[config.mk]
export PLATFORM = asap7
export DESIGN_NAME = store_buffer
export DESIGN_NICKNAME = d
export VERILOG_FILES = /design/src/rtl/store_buffer.sv
export SDC_FILE = /design/constraint.sdc
export NUM_CORES = 1
export LEC_CHECK = 0
export ABC_AREA = 0
export BUFFER_PORTS_ARGS = -buffer_cell BUFx2_ASAP7_75t_R
export CORE_AREA = 1 1 31.5 31.7
export CORNER = BC
export DETAILED_ROUTE_END_ITERATION = 8
export DIE_AREA = 0 0 32.5 32.7
export HOLD_SLACK_MARGIN = 15.0
export SLEW_MARGIN = 20
export SYNTH_ARGS = -nofsm -noshare
export SYNTH_HDL_FRONTEND = slang
export SYNTH_SLANG_ARGS = --single-unit
[constraint.sdc]
# times in ps, capacitances in fF
create_clock -name clk -period 351 [get_ports clk]
set_input_delay 35.1 -clock clk [delete_from_list [all_inputs] [get_ports clk]]
set_output_delay 35.1 -clock clk [all_outputs]
set_load 10 [all_outputs]
[src/rtl/store_buffer.sv]
// Posted-write store buffer between the MEM-stage store path and data memory.
// Retires stores in order and forwards the youngest matching entry to loads.
module store_buffer #(
  parameter int DEPTH      = 4,
  parameter int ADDR_WIDTH = 32,
  parameter int DATA_WIDTH = 32
) (
  input  logic                    clk,
  input  logic                    reset,
  input  logic                    stall,
  input  logic                    st_valid,
  input  logic [ADDR_WIDTH-1:0]   st_addr,
  input  logic [DATA_WIDTH-1:0]   st_data,
  input  logic                    drain_en,
  input  logic [ADDR_WIDTH-1:0]   ld_addr,
  input  logic [DATA_WIDTH-1:0]   ld_data_mem,
  output logic [DATA_WIDTH-1:0]   ld_data,
  output logic                    ld_hit,
  output logic                    mem_write_en,
  output logic [ADDR_WIDTH-1:0]   mem_write_addr,
  output logic [DATA_WIDTH-1:0]   mem_write_data,
  output logic                    full,
  output logic                    empty,
  output logic [$clog2(DEPTH):0]  count
);

  localparam int PW = $clog2(DEPTH);
  localparam logic [PW:0] FULL_CNT = (PW+1)'(DEPTH);

  logic [ADDR_WIDTH-1:0] addr_q [DEPTH];
  logic [DATA_WIDTH-1:0] data_q [DEPTH];
  logic [DEPTH-1:0]      valid_q;
  logic [PW-1:0]         head_q;
  logic [PW-1:0]         tail_q;
  logic [PW:0]           count_q;
  logic [PW-1:0]         fwd_idx;
  logic                  push;
  logic                  pop;

  assign empty          = (count_q == '0);
  assign full           = (count_q == FULL_CNT);
  assign count          = count_q;
  assign mem_write_en   = ~empty & drain_en;
  assign mem_write_addr = addr_q[head_q];
  assign mem_write_data = data_q[head_q];

  // A full buffer refuses stores even if the head retires this cycle.
  assign push = st_valid & ~stall & ~full;
  // The head leaves on the same edge at which memory commits it.
  assign pop  = mem_write_en & ~stall;

  // Pointer, occupancy and valid-bit bookkeeping.
  always_ff @(posedge clk or posedge reset) begin
    if (reset) begin
      head_q  <= '0;
      tail_q  <= '0;
      count_q <= '0;
      valid_q <= '0;
    end else begin
      if (push) begin
        valid_q[tail_q] <= 1'b1;
        tail_q          <= tail_q + 1'b1;
      end
      if (pop) begin
        valid_q[head_q] <= 1'b0;
        head_q          <= head_q + 1'b1;
      end
      unique case ({push, pop})
        2'b10:   count_q <= count_q + 1'b1;
        2'b01:   count_q <= count_q - 1'b1;
        default: count_q <= count_q;
      endcase
    end
  end

  // Entry payload storage; left untouched by reset.
  always_ff @(posedge clk) begin
    if (push) begin
      addr_q[tail_q] <= st_addr;
      data_q[tail_q] <= st_data;
    end
  end

  // Walk oldest to youngest so the youngest matching entry wins.
  always_comb begin
    ld_data = ld_data_mem;
    ld_hit  = 1'b0;
    fwd_idx = '0;
    for (int i = 0; i < DEPTH; i++) begin
      fwd_idx = head_q + i[PW-1:0];
      if (valid_q[fwd_idx] && addr_q[fwd_idx] == ld_addr) begin
        ld_data = data_q[fwd_idx];
        ld_hit  = 1'b1;
      end
    end
  end

endmodule

# Yosys cells after proc, flatten, opt, wreduce, memory -nomap -nowiden
# Memory sizes are Yosys's and may differ from the RTL's.
# Index checks and enable logic that the tools add are counted.
# word_totals
ramBits	256
n_memories	2
output_inout_bits	103
regBits	11
word_cells	69
input_bits	133
# mem_list
name	depth	width	read_ports	rd_ports_with_merged_regs	wr	line	source
addr_q	4	32	4	0	1	30	logic [ADDR_WIDTH-1:0] addr_q [DEPTH];
data_q	4	32	4	0	1	31	logic [DATA_WIDTH-1:0] data_q [DEPTH];
# classes
n_mux	25
bitwise	10
n_eq_ne	7
n_lt_le_gt_ge	7
add_sub_neg	6
n_reduce_logical	8
# op_table
op	n
$eq 32x32->1	4
$mux 32	4
$lt 2x3->1 const B	5
$mux 1	12
$bmux 1 s2	4
$mux 4	2
$logic_and 1x1->1	6
$pmux 3 s2	1
$add 2x1->2 const B	2
$add 2x2->2 const B	2
$and 1x1->1	4
$and 4x4->4	1
$demux 1 s2	2
$ge 2x1->1 const B	2
$not 4->4	1
$or 4x4->4	1
$add 3x1->3 const B	1
$eq 3x3->1 const B	1
$logic_not 3->1	1
$not 1->1	3
$sub 3x1->3 const B	1
$eq 2x1->1 const B	1
$eq 2x2->1 const B	1
$reduce_bool 2->1	1

# Longest topological paths before layout
# Gate-level depths: netlist of the first run.
# depth
word_depth	8
mapped_depth	14
depth_no_buf	9

# Worst setup path after synthesis of the first run
# No wires, ideal clock.
# synth_path
path_kind	register -> output
startpoint	register head_q[0]
endpoint	output ld_data[30]
required_ps	315.9
t_arrival_ps	357.2
path_stages_with_launch	14
setup_slack_ps	-41.3
path_buffers	5
cell_sequence	DFFASRHQNx1 -> BUFx12f -> BUFx12f -> BUFx3 -> OA211x2 -> AO21x1 -> XNOR2x2 -> AND4x1 -> AND4x1 -> BUFx3 -> BUFx3 -> AOI22x1 -> AO21x1 -> AO21x1
# synth_via
elab_chain_cells	7
word_cells_on_any_way	25
cone_classes	add/sub (3); eq/ne (4); mux (12); reduce/logical (4); memory (2)
# synth_lines
item	line	source
from (decl)	33	logic [PW-1:0] head_q;
from (signal assigned)	66	head_q <= head_q + 1'b1;
$mem_v2 4x32	--	
via mem_write_addr[26]	20	output logic [ADDR_WIDTH-1:0] mem_write_addr,
$eq 32x32->1	91	if (valid_q[fwd_idx] && addr_q[fwd_idx] == ld_addr) begin
$logic_and 1x1->1	91	
$mux 32 (4 in series)	91	
to (decl)	17	output logic [DATA_WIDTH-1:0] ld_data,
# The timed path passes the listed nets, and every way through them passes these cells. The select of a mux whose other input is x is not followed.

# Worst setup path in the final report of the first run
# layout_path
startpoint	register head_q[0]
endpoint	output ld_data[27]
# layout_via
elab_chain_cells	7
word_cells_on_any_way	25
cone_classes	add/sub (3); eq/ne (4); mux (12); reduce/logical (4); memory (2)
# layout_lines
item	line	source
$add 2x1->2 (tied with other cells)	90	fwd_idx = head_q + i[PW-1:0];
$mem_v2 4x32 (tied with other cells)	--	
$eq 32x32->1 (tied with other cells)	91	
$logic_and 1x1->1 or $mux 32 (tied branches)	91	
$mux 32 (2 in series)	91	
$mux 32 (*)	91	
# Every way passes the cells marked *; elsewhere a longest branch is shown, timed or not. The select of a mux whose other input is x is not followed.

==> results.cfg, run 1 <==
[cells_and_area]
final_nets = 4132
layout.core_utilization_pct = 50.8
drive_gt1_share_pct = 53.7
layout_area_growth_over_synthesis_pct = 28.1
nFillCells = 5018
antenna-diode-count = 0
final-instance-count-excl-fill = 4294

[die]
row_count = 113
die-area_um2 = 1060
num_io_pins = 236
initial_utilization_pct = 39.7
die_y_um = 32.7
die-width_um = 32.5
floorplan.core_area_um2 = 929

[yosys]
yosysSeqAreaShare_pct = 21.4
synthesis.yosys.warnings = 1
cell_count_after_synthesis = 3153
yosys_most_used_dff = DFFHQNx1_ASAP7_75t_R
synth_area_um2 = 369
synth.distinct_cells = 48
postSynthRegisterBits = 267
postSynthAreaPerCell_um2 = 0.117
synth_async_sr_flop_share_pct = 4.12

[placement]
numPlacedInstances = 3883
place.gp.congestion = 0.685
numPortBuffers = 235
hpwl_um = 9010

[route]
detailroute.via_count = 34600
detailedRoute.firstPassIterationCount = 5
wl_um = 12200
routedWlPerCell_um = 2.83
drt_iter0_markers = 871
detail-route-antenna-nets = 0
remaining_drc_errors = 0
post_dr_vias_cell = 8.05

[power]
power.leakage_nw = 322
power_density_nw_per_um2 = 34700
power.switching_fraction_pct = 45.5
irDropWorstVdd_uv = 11500
pwr-share-clk_pct = 6.4
power_switching_w = 0.00746
p_int_w = 0.00893
share_seq_of_total_power_pct = 17.0
part_of_the_power_in_combinational_logic_pct = 76.6

[clock_tree]
clockRootBuffer = BUFx8_ASAP7_75t_R
clkSlewWorstSetupHoldPaths_ps = 17
cts_tree = built
clock-sinks = 267
worstSkewPairLatency_ps = 71
clock_path_buffers = 3
cts-buffers-inserted = 18
htree_levels = 1

[timing]
setup_viol = 60
skew_ps = 5.53
rsz_0062_raised_after_global_routing = true
timing.max_slew.rel_slack_pct = 17.6
timing_worst_slew_pin_value_ps = 264
timing.final.hold_violations = 0
finalWorstPathRequiredPeriod_ps = 490
max_freq_mhz = 2040
report.final.slew_viol_count = 0
layout_worst_path_cycle_share_pct = 140
setup_slack_ps = -139

[global_route]
grt-ovfl-total = 0
global_route.usage.total_pct = 12.9
grt_start_max_net_pins = 139
grt_pass1_vias = 29500
first_pass_grt_wire_length_um = 17200

[setup_path]
crit_path_max_fanout = 6
setup.worst_path.end_class = output port
crit_type = flop to output port
critical_path.startpoint_type = flop
worst-r2r-cell-count = 7
regToRegSetupSlack_ps = 45
r2r-end = addr_q[0][11]
crit_required_ps = 316
worst-endpoint-arrival_ps = 455
regToRegStartpoint = count[2]

[run_status]
outcome = complete, but fails checks
failed_checks = negative setup slack

[min_path]
holdPathStages = 5
min-delay-start = st_data[6]
min_delay_worst_type = input port to flop
hold_end = data_q[3][6]

[run]
drv.max_cap_violation_count = 0
-- state kept, by name, indices dropped and copies added, names as in the netlist --
register and cells:
addr_q 128, data_q 128, valid_q 4, count 3, head_q 2, tail_q 2
-- how the worst max path moves through the flow --
stage / startpoint / endpoint / slack [ps] / cells past startpoint
floorplan: head_q[0] / ld_data[10] / -26 / 13
global placement: head_q[0] / ld_data[5] / -70 / 10
detailed placement: head_q[0] / ld_data[5] / -68 / 10
CTS: head_q[0] / ld_data[29] / -128 / 15
global route: head_q[0] / ld_data[27] / -146 / 17
finish: head_q[0] / ld_data[27] / -139 / 17
-- power by group through the flow --
stage / combinational, W / sequential [W] / clock (W)
CTS: 0.0119 / 0.00276 / 0.00105
floorplan: 0.00886 / 0.00278 / 0
finish: 0.0126 / 0.00278 / 0.00105
global route: 0.0129 / 0.00282 / 0.00109
detailed placement: 0.0115 / 0.00280 / 0
global placement: 0.0115 / 0.00280 / 0
-- layout by cell type (no fill, tap or decap), types with 26 or more instances in the layout --
cell and count:
INVx1_ASAP7_75t_R 248, NAND2x1_ASAP7_75t_R 248, BUFx3_ASAP7_75t_R 419, OA211x2_ASAP7_75t_R 397, AO31x2_ASAP7_75t_R 31, OR2x2_ASAP7_75t_R 39
BUFx6f_ASAP7_75t_R 107, NAND3x1_ASAP7_75t_R 71, AOI21x1_ASAP7_75t_R 97, AOI22x1_ASAP7_75t_R 37, AND2x2_ASAP7_75t_R 201, BUFx4f_ASAP7_75t_R 26
BUFx2_ASAP7_75t_R 490, AO222x2_ASAP7_75t_R 31, AND2x4_ASAP7_75t_R 38, XNOR2x2_ASAP7_75t_R 70, AND4x1_ASAP7_75t_R 35, OAI21x1_ASAP7_75t_R 74
OR3x1_ASAP7_75t_R 67, DFFHQNx1_ASAP7_75t_R 256, AO21x1_ASAP7_75t_R 369, AND5x1_ASAP7_75t_R 46, OA21x2_ASAP7_75t_R 94, NOR2x1_ASAP7_75t_R 185
BUFx12f_ASAP7_75t_R 52
-- per-layer routing --
layer  GRT usage [%]  up-vias  wire length (µm)
M7                 0        -                 3
M2              30.4    19100              4590
M5              2.04       10               296
M3              26.8     2225              5960
M6                 0        2                 6
M4              2.94      273              1310
M1                 -    13000                 -
-- through the flow --
step | TNS (ps) | setup WS [ps] | cell area, µm² | total power [W] | hold slack (ps)
6_report | -5138 | -139 | 472 | 0.0164 | 17.8
3_3_place_gp | -2031 | -70.1 | 420 | 0.0143 | 47.6
4_1_cts | -4274 | -128 | 460 | 0.0158 | 15.0
5_1_grt | -5279 | -146 | 472 | 0.0168 | 15.8
3_5_place_dp | -2052 | -67.9 | 420 | 0.0143 | 47.9
2_1_floorplan | -790 | -25.5 | 370 | 0.0116 | 34.7
-- cell families after synthesis --
kind of cell	share of synthesized area [%]
DFF	21.4
AOI/OAI and AO/OA	39.2
other	0.0119
and+or+nand+nor	26.7
buffers and inverters	9.55
xor gates and xnor gates	3.09
-- synth_stat cells (all sizes together) (11+ instances only) --
library cell	count	share of area, %
OA211	397	13
AO21	387	9.2
BUF	287	6.5
NAND2	273	6.5
INV	258	3.1
DFFHQN	256	20
AND2	239	6.1
NOR2	186	4.4
AOI21	97	3.1
OA21	94	2.6
OAI21	74	2.3
NAND3	72	3.1
XNOR2	70	3.0
OR3	68	1.6
AND5	49	1.6
AND4	40	1.1
OR2	39	0.93
AOI22	37	1.5
AO22	36	1.3
AO222	31	1.5
AO31	31	2.0
AND3	26	0.62
AOI211	20	0.95
OA22	19	0.75
AO211	11	0.70
DFFASRHQN	11	1.1
NOR3	11	0.48
-- layout make-up --
type,instances,area [µm²],share of cell area [%]
sequential,267,78.8,16.7
tie,11,0.481,0.102
timing repair buffer,1103,107,22.6
multi-input combinational,2340,258,54.7
inverter,258,11.5,2.44
clock inverter,6,1.24,0.262
clock buffer,26,6.97,1.48
tap,283,8.25,1.75
-- timing repair --
item                                    CTS  global route
gates cloned                             11            18
endpoints found under the hold margin   272             0
resized for setup                       178           173
endpoints found under the setup margin   62            68
setup buffers                            18            19
pin swaps                                14            46
hold buffers                            314             0
-- critical path, cell delays in order (launching register included) --
cell,delay (ps)
DFFASRHQNx1_ASAP7_75t_R,51
BUFx6f_ASAP7_75t_R,20
BUFx12f_ASAP7_75t_R,17
BUFx12f_ASAP7_75t_R,17
BUFx12f_ASAP7_75t_R,13
AND2x2_ASAP7_75t_R,15
AO21x1_ASAP7_75t_R,19
AOI22x1_ASAP7_75t_R,18
AND5x1_ASAP7_75t_R,30
AND4x1_ASAP7_75t_R,26
AND4x2_ASAP7_75t_R,31
BUFx6f_ASAP7_75t_R,17
BUFx12f_ASAP7_75t_R,18
BUFx12f_ASAP7_75t_R,13
NAND3x1_ASAP7_75t_R,7
AO22x1_ASAP7_75t_R,21
AND2x4_ASAP7_75t_R,15
BUFx12f_ASAP7_75t_R,14
(Power assumes the default switching activity.)
==> run 2, diff against run 1 <==
ABC_AREA = 1   (was 0)
CORE_AREA = 1 1 32 32.2   (was 1 1 31.5 31.7)
DIE_AREA = 0 0 33 33.2   (was 0 0 32.5 32.7)
==> run 2 against run 1 <==
The run still ends with negative setup slack unresolved. Core utilization fell by 0.46 points. Non-clock buffer count increased by 12. Setup slack improved by 23 ps. Total power rose by 14%. Via count down 5.3%. Design area grew 2.5%. Clock power is 6% lower. Die area increased by 3.1%. Flip-flop and latch count did not move.
==> results.cfg, run 2 <==
[route]
post_dr_vias_cell = 6.94
routedWlPerCell_um = 2.38
drt_iter0_markers = 404
detailroute.via_count = 32800
detail-route-antenna-nets = 0
detailedRoute.firstPassIterationCount = 4
remaining_drc_errors = 0
wl_um = 11300

[cells_and_area]
layout_area_growth_over_synthesis_pct = 26.7
multi_input_area_um2 = 279
largestRegisters = addr_q (128), data_q (128), valid_q (4)
drive_gt1_share_pct = 38.4
layout_common_cells = NAND2x1_ASAP7_75t_R (628), NOR2x1_ASAP7_75t_R (627), BUFx2_ASAP7_75t_R (492)
antenna-diode-count = 0
final_nets = 4555
layout.cells.most_common = NAND2x1_ASAP7_75t_R
final-instance-count-excl-fill = 4721
regArea_um2 = 78.8
layout.core_utilization_pct = 50.4
nFillCells = 5465

[placement]
dp_slack_ps = -45.5
place.gp.congestion = 0.644
hpwl_um = 8810
numPlacedInstances = 4335
numPortBuffers = 235

[min_path]
min_delay_worst_type = input port to flop

[global_route]
grt-ovfl-total = 0
grt_start_max_net_pins = 53
global_route.usage.total_pct = 12.0
grt_pass1_vias = 29000
first_pass_grt_wire_length_um = 16400

[timing]
fin_setup_tns_ps = -4310
layout_worst_path_cycle_share_pct = 133
finalWorstPathRequiredPeriod_ps = 467
timing.max_slew.rel_slack_pct = 54.1
timing.final.hold_violations = 0
timing_worst_slew_pin_value_ps = 147
skew_ps = 6.33
max_freq_mhz = 2140
report.final.slew_viol_count = 0
setup_viol = 58
rsz_0062_raised_after_global_routing = true
setup_slack_ps = -116

[setup_path]
critical_path.startpoint_type = flop
most_frequent_cell_on_critical_path = NAND2x1_ASAP7_75t_R
cpLargestDelayFamily = simple AND/OR/NAND/NOR gates
critPathMaxStageDelay_ps = 46
cpMaxStageDelayCell = DFFASRHQNx1_ASAP7_75t_R
setup.worst_path.end_class = output port
crit_type = flop to output port
crit_required_ps = 316
timing.critical_path.cells = BUFx3 -> BUFx6f -> NAND2x1 -> NAND2x1 -> NOR2x1 -> OAI21x1 -> NAND2x1 -> NOR2x1 -> NAND2x1 -> NOR2x1 -> NAND3x1 -> NOR2x2 -> BUFx6f -> AND2x2 -> OAI21x1 -> AOI21x1 -> BUFx4f
crit_path_max_fanout = 25
worst-endpoint-arrival_ps = 432
cp.buffers_inverters = 4

[power]
power.switching_fraction_pct = 49.6
power_density_nw_per_um2 = 38700
part_of_the_power_in_combinational_logic_pct = 79.3
p_int_w = 0.00943
power_switching_w = 0.00928
irDropWorstVdd_uv = 12000
power.leakage_nw = 325
share_seq_of_total_power_pct = 15.4
pwr-share-clk_pct = 5.3

[yosys]
synth.distinct_cells = 34
synthTopCellsByCount = NOR2x1_ASAP7_75t_R (647), NAND2x1_ASAP7_75t_R (646), AO21x1_ASAP7_75t_R (365), AOI21x1_ASAP7_75t_R (312), AND2x2_ASAP7_75t_R (275)
synth_async_sr_flop_share_pct = 4.12
cell_count_after_synthesis = 3521
synthesis.yosys.warnings = 1
netlist_top_cells_area = DFFHQNx1_ASAP7_75t_R (20%), NOR2x1_ASAP7_75t_R (15%), NAND2x1_ASAP7_75t_R (15%)
postSynthAreaPerCell_um2 = 0.108
postSynthRegisterBits = 267
synth_most_common_cell = NOR2x1_ASAP7_75t_R
synth_top_area_cell = DFFHQNx1_ASAP7_75t_R
yosysSeqAreaShare_pct = 20.6
yosys_most_used_dff = DFFHQNx1_ASAP7_75t_R
synthDominantCellAreaShare_pct = 19.5
synth_area_um2 = 382

[die]
die-area_um2 = 1100
floorplan.core_area_um2 = 961
row_count = 115
initial_utilization_pct = 39.7
num_io_pins = 236
die_y_um = 33.2
die-width_um = 33

[clock_tree]
clock_path_buffers = 3
worstSkewPairLatency_ps = 71
htree_levels = 1
clock-sinks = 267
clockRootBuffer = BUFx8_ASAP7_75t_R
cts_tree = built
clkSlewWorstSetupHoldPaths_ps = 16
cts-buffers-inserted = 17

[run_status]
outcome = complete, but fails checks
failed_checks = negative setup slack

[run]
drv.max_cap_violation_count = 0
[run 2: timing repair]
item,CTS,global route
pin swaps,6,42
gates cloned,13,8
setup buffers,10,15
resized for setup,144,125
endpoints found under the hold margin,273,0
hold buffers,310,0
setup endpoints to repair,63,65
[run 2: area by class of cell]
cell class	instances	area share [%]
inverter	195	1.84
clock inverter	8	0.250
multi-input combinational	2815	57.6
sequential	267	16.3
clock buffer	22	1.27
tie	11	0.0994
timing repair buffer	1115	20.9
tap	288	1.74
[run 2: per-stage QoR]
stage	area (µm²)	power, W	hold slack [ps]
after CTS	477	0.0183	15.1
final	484	0.0187	19.1
after detailed placement	440	0.0169	45.2
after global placement	440	0.0168	45.1
after floorplan	384	0.0136	34.7
after global routing	484	0.0193	16.7
[run 2: tightest hold or removal path: cells and delay by family]
family	cells	cell delay [ps]
compound gates	1	15
buf+inv	4	50
[run 2: power by group through the flow]
stage | registers, W | clock network, W | logic [W]
final | 0.00288 | 0.000988 | 0.0148
after detailed placement | 0.00291 | 0 | 0.0140
after floorplan | 0.00284 | 0 | 0.0108
after global placement | 0.00292 | 0 | 0.0139
after CTS | 0.00288 | 0.000997 | 0.0144
after global routing | 0.00293 | 0.00103 | 0.0154
[run 2: path summary, 6_finish.rpt]
check,cells past startpoint,slack [ps],end,start
setup / recovery,17,-116,ld_data[5],head_q[0]
hold / removal,5,19,addr_q[2][27],st_addr[27]
setup reg to reg,9,40,addr_q[0][5],count[0]
hold reg to reg,2,47,addr_q[0][31],addr_q[0][31]
max in group asynchronous,7,300,head_q[0],reset
min in group asynchronous,7,29,count[2],reset
[run 2: kinds of logic (layout without fill, tap and decap cells)]
kind of cell / count (synthesis) / after routing / share of synthesized area [%]
simple gates: 1706 / 1706 / 40.7
compound gates: 1054 / 1054 / 29.0
buf+inv: 438 / 1340 / 7.38
flops: 267 / 267 / 20.6
xor+xnor: 55 / 55 / 2.31
other cells: 1 / 11 / 0.0115
[run 2: per-layer routing]
| metal | global-route usage (%) | vias up | wire (µm) |
|---|---|---|---|
| M1 | - | 13100 | - |
| M2 | 29.8 | 17800 | 4530 |
| M3 | 24.2 | 1620 | 5380 |
| M4 | 2.46 | 207 | 1120 |
| M5 | 1.57 | 2 | 221 |
| M6 | 0 | 2 | 0 |
| M7 | 0 | - | 0 |
==> run 3, diff against run 2 <==
REMOVE_ABC_BUFFERS = 1   (was unset)
SLEW_MARGIN = 40   (was 20)
==> run 3 against run 2 <==
The run still ends with negative setup slack unresolved. Non-clock buffer count is 114 lower. Hold slack gained 0.50 ps. Design area down 3.2%. First-iteration DRC count rose by 6.9%. Register-to-register slack gained 2 ps. Combinational power down 5%. Critical path type unchanged.
==> results.cfg, run 3 (same netlist as run 2, synthesis figures left out) <==
[die]
die-area_um2 = 1100
die-width_um = 33
num_io_pins = 236
row_count = 115
floorplan.core_area_um2 = 961
initial_utilization_pct = 39.7
die_y_um = 33.2

[power]
power_density_nw_per_um2 = 38200
power.leakage_nw = 310
share_seq_of_total_power_pct = 16.1
part_of_the_power_in_combinational_logic_pct = 78.3
irDropWorstVdd_uv = 13500
pwr-share-clk_pct = 5.6
power_switching_w = 0.00896
p_int_w = 0.00892
power.switching_fraction_pct = 50.1

[route]
drt_iter0_markers = 432
post_dr_vias_cell = 6.93
detailroute.via_count = 31900
wl_um = 10500
wl_m4_um = 798
remaining_drc_errors = 0
m3_wirelength_um = 5280
detail-route-antenna-nets = 0
routedWlPerCell_um = 2.28
detailedRoute.firstPassIterationCount = 4
drt-m2-wl_um = 4170

[timing]
rsz_0062_raised_after_global_routing = true
timing.max_slew.rel_slack_pct = 45.8
hold_ws_ps = 19.6
layout_worst_path_cycle_share_pct = 132
fin_setup_tns_ps = -4566
skew_ps = 7.78
setup_slack_ps = -114
report.final.slew_viol_count = 0
finalWorstPathRequiredPeriod_ps = 465
timing_worst_slew_pin_value_ps = 173
timing.final.hold_violations = 0
setup_viol = 64
max_freq_mhz = 2150

[clock_tree]
clock-sinks = 267
worstSkewPairLatency_ps = 70
clock_path_buffers = 3
htree_levels = 1
cts_tree = built
cts-buffers-inserted = 17
clkSlewWorstSetupHoldPaths_ps = 17
clockRootBuffer = BUFx8_ASAP7_75t_R

[min_path]
min-delay-start = st_addr[24]
hold_end = addr_q[1][24]
holdPathStages = 5
min_delay_worst_type = input port to flop

[cells_and_area]
layout.core_utilization_pct = 48.8
layout_area_growth_over_synthesis_pct = 22.7
largestRegisters = addr_q (128), data_q (128), valid_q (4)
final_nets = 4441
drive_gt1_share_pct = 36.0
antenna-diode-count = 0
final-instance-count-excl-fill = 4606
layout_common_cells = NOR2x1_ASAP7_75t_R (645), NAND2x1_ASAP7_75t_R (629), BUFx2_ASAP7_75t_R (507)
nFillCells = 5421
layout.cells.most_common = NOR2x1_ASAP7_75t_R

[global_route]
first_pass_grt_wire_length_um = 15800
grt_start_max_net_pins = 93
global_route.usage.total_pct = 11.3
grt-ovfl-total = 0
grt_pass1_vias = 28900

[setup_path]
setup.worst_path.end_class = output port
worst-endpoint-arrival_ps = 430
crit_path_max_fanout = 27
r2r-end = data_q[0][0]
regToRegSetupSlack_ps = 42
critical_path.startpoint_type = flop
worst-r2r-cell-count = 9
regToRegStartpoint = count[1]
crit_type = flop to output port
crit_required_ps = 316

[placement]
numPlacedInstances = 4246
hpwl_um = 8270
numPortBuffers = 235
dp_slack_ps = -40.3
place.gp.congestion = 0.645

[run]
drv.max_cap_violation_count = 0

[run_status]
outcome = complete, but fails checks
failed_checks = negative setup slack
-- run 3: cell count changes in the layout (fill, tap and decap cells not counted), moves of 15 or more --
cell	previous run	this run
BUFx2_ASAP7_75t_R	492	507
BUFx3_ASAP7_75t_R	464	369
BUFx6f_ASAP7_75t_R	120	100
INVx1_ASAP7_75t_R	177	192
INVx2_ASAP7_75t_R	16	1
NOR2x1_ASAP7_75t_R	627	645
NOR2x2_ASAP7_75t_R	20	2
-- run 3: power groups by stage --
stage,Combinational (W),Sequential [W],Clock (W)
after floorplan,0.00779,0.00299,0
after global placement,0.0135,0.00292,0
after detailed placement,0.0135,0.00291,0
after CTS,0.0138,0.00288,0.00101
after global routing,0.0145,0.00292,0.00104
final,0.0140,0.00288,0.000997
-- run 3: worst max-delay path by stage --
| stage | from | to | cells past startpoint |
|---|---|---|---|
| floorplan | head_q[0] | ld_data[0] | 14 |
| global placement | head_q[1] | ld_data[4] | 16 |
| detailed placement | head_q[1] | ld_data[10] | 16 |
| CTS | head_q[0] | ld_data[0] | 17 |
| global route | head_q[0] | ld_data[10] | 17 |
| finish | head_q[0] | ld_data[10] | 17 |
-- run 3: what timing repair did --
| item | CTS | global route |
|---|---|---|
| setup endpoints to repair | 64 | 64 |
| hold buffers | 305 | 0 |
| setup buffers | 4 | 13 |
| resized for setup | 83 | 56 |
| hold endpoints to repair | 274 | 0 |
| cloned | 5 | 3 |
| pin swaps | 14 | 18 |
-- run 3: layout make-up --
cell class	instances	area [µm²]	area share [%]
multi-input cells	2815	277	59.0
repair buffers	1001	88.2	18.8
inverters	195	8.86	1.89
clock buffers	24	6.71	1.43
flip-flops and latches	267	78.8	16.8
clock inverters	5	0.467	0.0996
tie cells	11	0.481	0.103
well taps	288	8.40	1.79
-- run 3: critical path, stage by stage (launching register included) --
cell                     delay [ps]
DFFASRHQNx1_ASAP7_75t_R          49
BUFx6f_ASAP7_75t_R               19
BUFx10_ASAP7_75t_R               21
AND2x2_ASAP7_75t_R               23
NOR2x1_ASAP7_75t_R               14
NAND2x1_ASAP7_75t_R              15
AND3x2_ASAP7_75t_R               28
NOR2x1_ASAP7_75t_R               10
NAND2x1_ASAP7_75t_R              14
NOR2x1_ASAP7_75t_R               12
NAND2x1_ASAP7_75t_R              13
NOR2x1_ASAP7_75t_R               14
NAND3x2_ASAP7_75t_R              18
BUFx6f_ASAP7_75t_R               18
BUFx6f_ASAP7_75t_R               18
NOR2x1_ASAP7_75t_R               12
AOI21x1_ASAP7_75t_R              12
BUFx4f_ASAP7_75t_R               20
-- run 3: routing by layer --
layer  global-route usage [%]  vias up  part of all wire [%]
M4                       1.82      216                   7.6
M6                          0        0                     0
M3                       24.1     1398                    50
M2                       26.8    17400                    40
M5                       1.89        2                   2.6
M1                          -    12900                     -
M7                          0        -                     0
-- run 3: per-stage QoR --
stage	area (µm²)	total power, W
after floorplan	363	0.0108
after global placement	432	0.0164
after detailed placement	432	0.0164
after CTS	464	0.0177
after global routing	468	0.0185
final	468	0.0179
